$ cat src/rtl/alu_share_arbiter.sv
// Round-robin arbiter sharing one combinational ALU between two requesters.
// Optional per-requester grant counters: define ALU_SHARE_ARBITER_STAT_EN.
module alu_share_arbiter #(
  parameter int W = 32
`ifdef ALU_SHARE_ARBITER_STAT_EN
  , parameter int CNT_W = 16
`endif
) (
  input  logic         clk,
  input  logic         reset,
  input  logic         req0,
  input  logic [W-1:0] a0,
  input  logic [W-1:0] b0,
  input  logic [2:0]   op0,
  output logic         gnt0,
  output logic         done0,
  input  logic         req1,
  input  logic [W-1:0] a1,
  input  logic [W-1:0] b1,
  input  logic [2:0]   op1,
  output logic         gnt1,
  output logic         done1,
  output logic [W-1:0] result,
  output logic         busy,
  output logic [W-1:0] alu_a,
  output logic [W-1:0] alu_b,
  output logic [2:0]   alu_op,
  input  logic [W-1:0] alu_c
`ifdef ALU_SHARE_ARBITER_STAT_EN
  , output logic [CNT_W-1:0] cnt0
  , output logic [CNT_W-1:0] cnt1
`endif
);

  // state | meaning
  // IDLE  | waiting for a request; winner's operands latched on exit
  // EXEC  | ALU evaluating latched operands; gnt pulse to owner
  // DONE  | result register valid; done pulse to owner
  typedef enum logic [1:0] {
    IDLE = 2'd0,
    EXEC = 2'd1,
    DONE = 2'd2
  } state_t;

  state_t       state_q, state_d;
  logic         owner_q, owner_d;
  logic         last_q, last_d;
  logic [W-1:0] alu_a_q, alu_a_d;
  logic [W-1:0] alu_b_q, alu_b_d;
  logic [2:0]   alu_op_q, alu_op_d;
  logic [W-1:0] result_q, result_d;
  logic         win;

  always_comb begin
    state_d  = state_q;
    owner_d  = owner_q;
    last_d   = last_q;
    alu_a_d  = alu_a_q;
    alu_b_d  = alu_b_q;
    alu_op_d = alu_op_q;
    result_d = result_q;
    // On a tie the requester that did not win last time goes next.
    win      = (req0 && req1) ? ~last_q : req1;
    case (state_q)
      IDLE: begin
        if (req0 || req1) begin
          state_d  = EXEC;
          owner_d  = win;
          last_d   = win;
          alu_a_d  = win ? a1 : a0;
          alu_b_d  = win ? b1 : b0;
          alu_op_d = win ? op1 : op0;
        end
      end
      EXEC: begin
        result_d = alu_c;
        state_d  = DONE;
      end
      DONE:    state_d = IDLE;
      default: state_d = IDLE;
    endcase
  end

  always_ff @(posedge clk) begin
    if (!reset) begin
      state_q  <= IDLE;
      owner_q  <= 1'b0;
      last_q   <= 1'b1;
      alu_a_q  <= '0;
      alu_b_q  <= '0;
      alu_op_q <= '0;
      result_q <= '0;
    end else begin
      state_q  <= state_d;
      owner_q  <= owner_d;
      last_q   <= last_d;
      alu_a_q  <= alu_a_d;
      alu_b_q  <= alu_b_d;
      alu_op_q <= alu_op_d;
      result_q <= result_d;
    end
  end

  assign gnt0   = (state_q == EXEC) && !owner_q;
  assign gnt1   = (state_q == EXEC) &&  owner_q;
  assign done0  = (state_q == DONE) && !owner_q;
  assign done1  = (state_q == DONE) &&  owner_q;
  assign busy   = (state_q != IDLE);
  assign result = result_q;
  assign alu_a  = alu_a_q;
  assign alu_b  = alu_b_q;
  assign alu_op = alu_op_q;

`ifdef ALU_SHARE_ARBITER_STAT_EN
  logic [CNT_W-1:0] cnt0_q, cnt1_q;

  // Saturating grant counters.
  always_ff @(posedge clk) begin
    if (!reset) begin
      cnt0_q <= '0;
      cnt1_q <= '0;
    end else begin
      if (gnt0 && (cnt0_q != '1)) cnt0_q <= cnt0_q + CNT_W'(1);
      if (gnt1 && (cnt1_q != '1)) cnt1_q <= cnt1_q + CNT_W'(1);
    end
  end

  assign cnt0 = cnt0_q;
  assign cnt1 = cnt1_q;
`endif

endmodule

$ cat config.mk
export PLATFORM = asap7
export DESIGN_NAME = alu_share_arbiter
export DESIGN_NICKNAME = d
export VERILOG_FILES = /design/src/rtl/alu_share_arbiter.sv
export SDC_FILE = /design/constraint.sdc
export NUM_CORES = 1
export LEC_CHECK = 0
export ABC_AREA = 1
export ABC_CLOCK_PERIOD_IN_PS = 285
export BUFFER_PORTS_ARGS = -buffer_cell BUFx2_ASAP7_75t_R
export CORE_UTILIZATION = 50
export CORNER = TC
export DETAILED_ROUTE_END_ITERATION = 10
export GPL_TIMING_DRIVEN = 0
export PLACE_DENSITY_LB_ADDON = 0.05
export SYNTH_ARGS = -nofsm -noshare
export SYNTH_HDL_FRONTEND = slang
export SYNTH_SLANG_ARGS = --single-unit
$ cat constraint.sdc
# times in ps, capacitances in fF
create_clock -name clk -period 285 [get_ports clk]
set_input_delay 14.25 -clock clk [delete_from_list [all_inputs] [get_ports clk]]
set_output_delay 14.25 -clock clk [all_outputs]
set_load 1 [all_outputs]
==> summary.txt, run 1 <==
Outcome
  – Status: completed

Hold path
  – Worst min path class: in2reg
  – Hold EP: owner_q
  – Hold depth: 3
  – Min-delay src: reset

Logic synthesis
  – Post-synthesis register bit count: 103
  – Largest cells by area after synthesis: DFFHQNx1 35%, OAI21x1 23%, AOI21x1 14%, INVx1 12%, NAND2x1 6.9%
  – Syn avg cell area: 0.115 um^2
  – Mapped cell area: 84.6 um^2
  – Syn Inst Count: 737
  – Ys async rst share: 0
  – Share of the yosys chip area belonging to registers: 0.355
  – Distinct cells, synth: 18
  – Synth top area share: 0.355
  – Top-count cell post-synth: INVx1
  – Synthesis warning total: 1
  – Synth area leader: DFFHQNx1
  – Top post-synthesis cells by count: 237 x INVx1, 168 x OAI21x1, 103 x DFFHQNx1
  – Main synth FF type: DFFHQNx1
  – Synth Net Count: 907

Placement
  – Dpl hpwl: 1.53 mm
  – Final Wtd Congestion: 0.570
  – Placed instance area: 107 um^2
  – Port bufs: 272

Worst setup path
  – Worst-path fanout max: 10
  – CP arrival: 316 ps
  – Setup CP Type: reg2reg
  – Worst flop-to-flop path endpoint: alu_b[19]
  – Setup slack, reg-to-reg: 27 ps
  – CP endpoint kind: flop
  – Worst reg2reg path startpoint: last_q
  – Worst Reg-to-Reg Cells: 8
  – WP data required: 343 ps
  – CP startpoint kind: flop

Routing
  – Wl on M2: 826 um
  – M3 wire length: 1.37 mm
  – DR DRC count: 0
  – Drt via density: 5.72
  – Routed M4 length: 283 um
  – Initial DRC count: 109
  – Post-route ant nets: 0
  – WL per Instance: 1.72 um
  – DRT Pass-1 Iters: 4
  – Routed via count: 8839
  – Final WL: 2.66 mm

Pwr
  – Seq pwr share: 0.374
  – Worst VDD drop: 5.19 mV
  – NetSw: 452 uW
  – Clock share of power: 0.228
  – Leak Pwr: 117 nW
  – Cell Pwr Density: 9680 nW/um^2
  – Int Pwr: 911 uW
  – Logic gate share of total power: 0.398
  – Switch share: 0.332

Clocking
  – CTS Buf Count: 9
  – Clock Latency Late Sink: 66 ps
  – CTS tree: done
  – Clk slew on worst S/H paths: 30 ps
  – H-tree depth: 3
  – Root Driver: BUFx4
  – CTS resizes: 0
  – CTS max path bufs: 2
  – Post-CTS setup buffer count: 0
  – Sink Count: 103

Final layout
  – Antenna diodes: 0
  – Post-layout util: 0.856
  – Share of layout cells above drive strength 1: 0.530
  – Area growth syn-to-layout: 66.4%
  – Layout Nets: 1615
  – Post-route cell area: 141 um^2

Global routing
  – Gr ovfl total: 0
  – Vias in the first global route: 7691
  – GR Util All Layers: 0.120
  – Largest net degree at the start of global routing: 18
  – Global-route wire length before repair: 3.51 mm

Die
  – Core area: 164 um^2
  – Top Ports: 274
  – Die ar.: 225 um^2
  – Die X: 15.0 um
  – # rows: 47
  – DIE HEIGHT: 15.0 um
  – Initial Util: 0.514

STA
  – Slew @ Worst Pin: 73.8 ps
  – Total negative slack: 0 ps
  – Unrepaired setup endpoints after global routing: false
  – Max Clk Rate: 3870 MHz
  – Final Skew: 2.71 ps
  – Period utilisation layout: 0.907
  – Final hold vios: 0
  – Fin crit period: 258 ps
  – Slew HR: 0.769
  – Setup violations, final: 0
  – Final Slew Violations: 0

Run
  – Max_cap viols: 0
routing by layer:
metal,GRT usage,vias to the layer above
M1,-,3614
M2,0.239,4460
M5,0.0675,2
M7,0,-
M4,0.0551,180
M3,0.232,583
M6,0,0
cells in the final DEF, fill, tap and decap left out, types with 2 or more instances in the layout:
cell type / instances
BUFx2: 712
INVx1: 237
OAI21x1: 168
DFFHQNx1: 103
AOI21x1: 99
NAND2x1: 67
BUFx3: 14
BUFx4: 9
BUFx6f: 8
BUFx12f: 7
NOR2x1: 5
AND2x2: 4
BUFx5: 3
AND3x1: 2
BUFx4f: 2
BUFx24: 2
cell type report:
class / instances / area [um^2]
clock inverters: 3 / 0.496
well taps: 94 / 2.74
repair buffers: 697 / 50.8
fillers: 658 / 23.7
plain buffers: 48 / 5.79
flip-flops and latches: 103 / 30.0
clock buffers: 13 / 2.11
multi-input cells: 348 / 38.4
inverters: 238 / 10.4
sequential cells by signal, summed over array words and instances, names as in the netlist:
signal and flops:
alu_a 32, state_q 2, result 32, owner_q 1
alu_op 3, alu_b 32, last_q 1
worst max path at each step:
stage,from,to,slack [ps],cells past startpoint
after floorplan,state_q[1],result[30],72,6
after global placement,state_q[1],result[28],52,6
after detailed placement,state_q[1],result[25],51,6
after CTS,last_q,alu_b[28],34,8
after global routing,state_q[1],result[13],17,7
final,last_q,alu_b[19],27,8
power by group through the flow:
stage / registers, mW / logic, mW / clock network (mW)
2_1_floorplan: 0.526 / 0.285 / 0
3_3_place_gp: 0.527 / 0.404 / 0
3_5_place_dp: 0.527 / 0.405 / 0
4_1_cts: 0.509 / 0.472 / 0.310
5_1_grt: 0.512 / 0.567 / 0.320
6_report: 0.510 / 0.542 / 0.311
cells by family (layout without fill, tap and decap cells):
group,count (synthesis),count (layout),share of synthesized area
AND/OR/NAND/NOR,80,80,0.0841
buffers and inverters,286,999,0.192
flip-flops,103,103,0.355
AO/OA/AOI/OAI,268,268,0.369
critical path, stage by stage (launching register included):
cell	delay, ps
DFFHQNx1	63
OAI21x1	17
BUFx3	30
BUFx6f	27
BUFx3	35
NAND2x1	15
BUFx2	23
AOI21x1	12
BUFx2	20
timing repair:
action                     in CTS  in global routing
setup endpoints to repair       0                  0
hold buffers                  228                197
hold endpoints to repair       99                 67
per-stage QoR:
step	power, mW	setup WS, ps	cells	hold WS (ps)
2_1_floorplan	0.811	72.2	737	20.9
3_3_place_gp	0.931	52.3	1103	39.3
3_5_place_dp	0.933	51.4	1103	39.8
4_1_cts	1.29	34.4	1347	-35.0
5_1_grt	1.40	17.3	1544	4.69
6_report	1.36	26.6	1544	6.75
(Power assumes the default switching activity.)
==> run 2, diff against run 1 <==
CORE_UTILIZATION = 39   (was 50)
==> run 2 against run 1 <==
Compared with the run above:
- hold slack improved by 2.4 ps
- sequential power is essentially flat
- sequential share of layout area is 0.079 points lower
- clock power fell by 2%
- die area is 24% higher
- register-to-register slack gained 5 ps
- worst setup slack better by 5.3 ps
- combinational power fell by 2%
- clock skew is 1.0 ps higher
==> summary.txt, run 2 (synthesis gave the netlist of run 1 again) <==
Final layout
  – Leading cell type in the layout, fill and taps excluded: BUFx2
  – Most frequent cells in the layout: 715 x BUFx2, 237 x INVx1, 168 x OAI21x1
  – Post-route cell area: 141 um^2
  – Antenna diodes: 0
  – Post-layout util: 0.660
  – Area growth syn-to-layout: 67.0%
  – Share of layout cells above drive strength 1: 0.531
  – Fin cells: 1560
  – Layout Nets: 1617
  – Fillers: 1188

Routing
  – WL per Instance: 1.50 um
  – Routed via count: 8288
  – Initial DRC count: 83
  – Final WL: 2.34 mm
  – Drt via density: 5.31
  – Post-route ant nets: 0
  – DRT Pass-1 Iters: 2
  – DR DRC count: 0

STA
  – Slew @ Worst Pin: 74.6 ps
  – Max Clk Rate: 3950 MHz
  – Final Slew Violations: 0
  – Unrepaired setup endpoints after global routing: false
  – Final setup margin: 31.9 ps
  – Total negative slack: 0 ps
  – Final Skew: 3.72 ps
  – WHS: 9.14 ps
  – Slew HR: 0.767
  – Setup violations, final: 0
  – Period utilisation layout: 0.888
  – Final hold vios: 0
  – Fin crit period: 253 ps

Pwr
  – Seq pwr share: 0.378
  – Clock share of power: 0.227
  – Total power: 1.35 mW
  – Cell Pwr Density: 9530 nW/um^2
  – Logic gate share of total power: 0.395
  – Int Pwr: 908 uW
  – Worst VDD drop: 4.78 mV
  – Leak Pwr: 117 nW
  – NetSw: 438 uW
  – Switch share: 0.325

Placement
  – Port bufs: 272
  – Setup Slack @ Placement: 51.9 ps
  – Dpl hpwl: 1.62 mm
  – Final Wtd Congestion: 0.533
  – Placed instance area: 108 um^2
  – Cells after DPL: 1117

Clocking
  – CTS Buf Count: 9
  – Clock Latency Late Sink: 66 ps
  – Sink Count: 103
  – Root Driver: BUFx4
  – Clk slew on worst S/H paths: 29 ps
  – CTS tree: done
  – H-tree depth: 3
  – CTS max path bufs: 2

Worst setup path
  – CP endpoint kind: flop
  – Worst reg2reg path startpoint: last_q
  – WP data required: 341 ps
  – CP startpoint kind: flop
  – CP arrival: 309 ps
  – Worst-path fanout max: 10
  – Setup CP Type: reg2reg
  – Critical Path Source: last_q

Run
  – Max_cap viols: 0

Die
  – Core area: 214 um^2
  – DIE HEIGHT: 16.7 um
  – Initial Util: 0.395
  – Top Ports: 274
  – Die ar.: 280 um^2
  – # rows: 54
  – Die X: 16.7 um

Hold path
  – Worst min path class: in2reg
  – Min-delay src: reset

Global routing
  – Vias in the first global route: 7684
  – Largest net degree at the start of global routing: 18
  – Global-route wire length before repair: 3.51 mm
  – GR Util All Layers: 0.0965
  – Gr ovfl total: 0

Outcome
  – Status: completed
[run 2: cell count changes in the layout (fill, tap and decap cells not counted)]
| cell | change |
|---|---|
| BUFx2 | +3 |
| BUFx4f | -1 |
| INVx5 | -1 |
| INVx6 | +1 |
[run 2: layer usage]
metal | global-route usage | wire [um] | vias up
M7 | 0 | 0 | -
M1 | - | - | 3618
M5 | 0.0455 | 137 | 4
M3 | 0.188 | 1140 | 429
M2 | 0.199 | 839 | 4068
M4 | 0.0414 | 225 | 169
M6 | 0 | 0 | 0
[run 2: worst max-delay path, stage by stage, from the launching register on]
cell and delay [ps]:
DFFHQNx1 64, OAI21x1 17, BUFx3 30, BUFx6f 28, BUFx3 35, NAND2x1 14, BUFx2 22, AOI21x1 11
BUFx2 19
[run 2: timing repair]
action | in CTS | in global routing
hold buffers | 228 | 199
setup buffers | 0 | 0
endpoints found under the hold margin | 99 | 67
resized for setup | 0 | 0
endpoints found under the setup margin | 0 | 0
[run 2: final timing paths]
kind / cells past startpoint / slack (ps) / to
max: 8 / 32 / alu_a[29]
min: 3 / 9 / owner_q
max reg2reg: 8 / 32 / alu_a[29]
min reg2reg: 1 / 51 / result[5]
[run 2: layout make-up]
cell class | instances | area, um^2 | area share
well taps | 108 | 3.15 | 0.0223
plain buffers | 48 | 5.79 | 0.0410
flip-flops and latches | 103 | 30.0 | 0.213
inverters | 238 | 10.4 | 0.0738
clock inverters | 3 | 0.510 | 0.00361
multi-input cells | 348 | 38.4 | 0.271
repair buffers | 699 | 51.0 | 0.361
clock buffers | 13 | 2.07 | 0.0147
[run 2: power groups by stage]
| stage | sequential (mW) | combinational, mW | clock [mW] |
|---|---|---|---|
| floorplan | 0.526 | 0.285 | 0 |
| global placement | 0.527 | 0.408 | 0 |
| detailed placement | 0.527 | 0.408 | 0 |
| CTS | 0.509 | 0.474 | 0.312 |
| global route | 0.511 | 0.562 | 0.323 |
| finish | 0.509 | 0.532 | 0.306 |
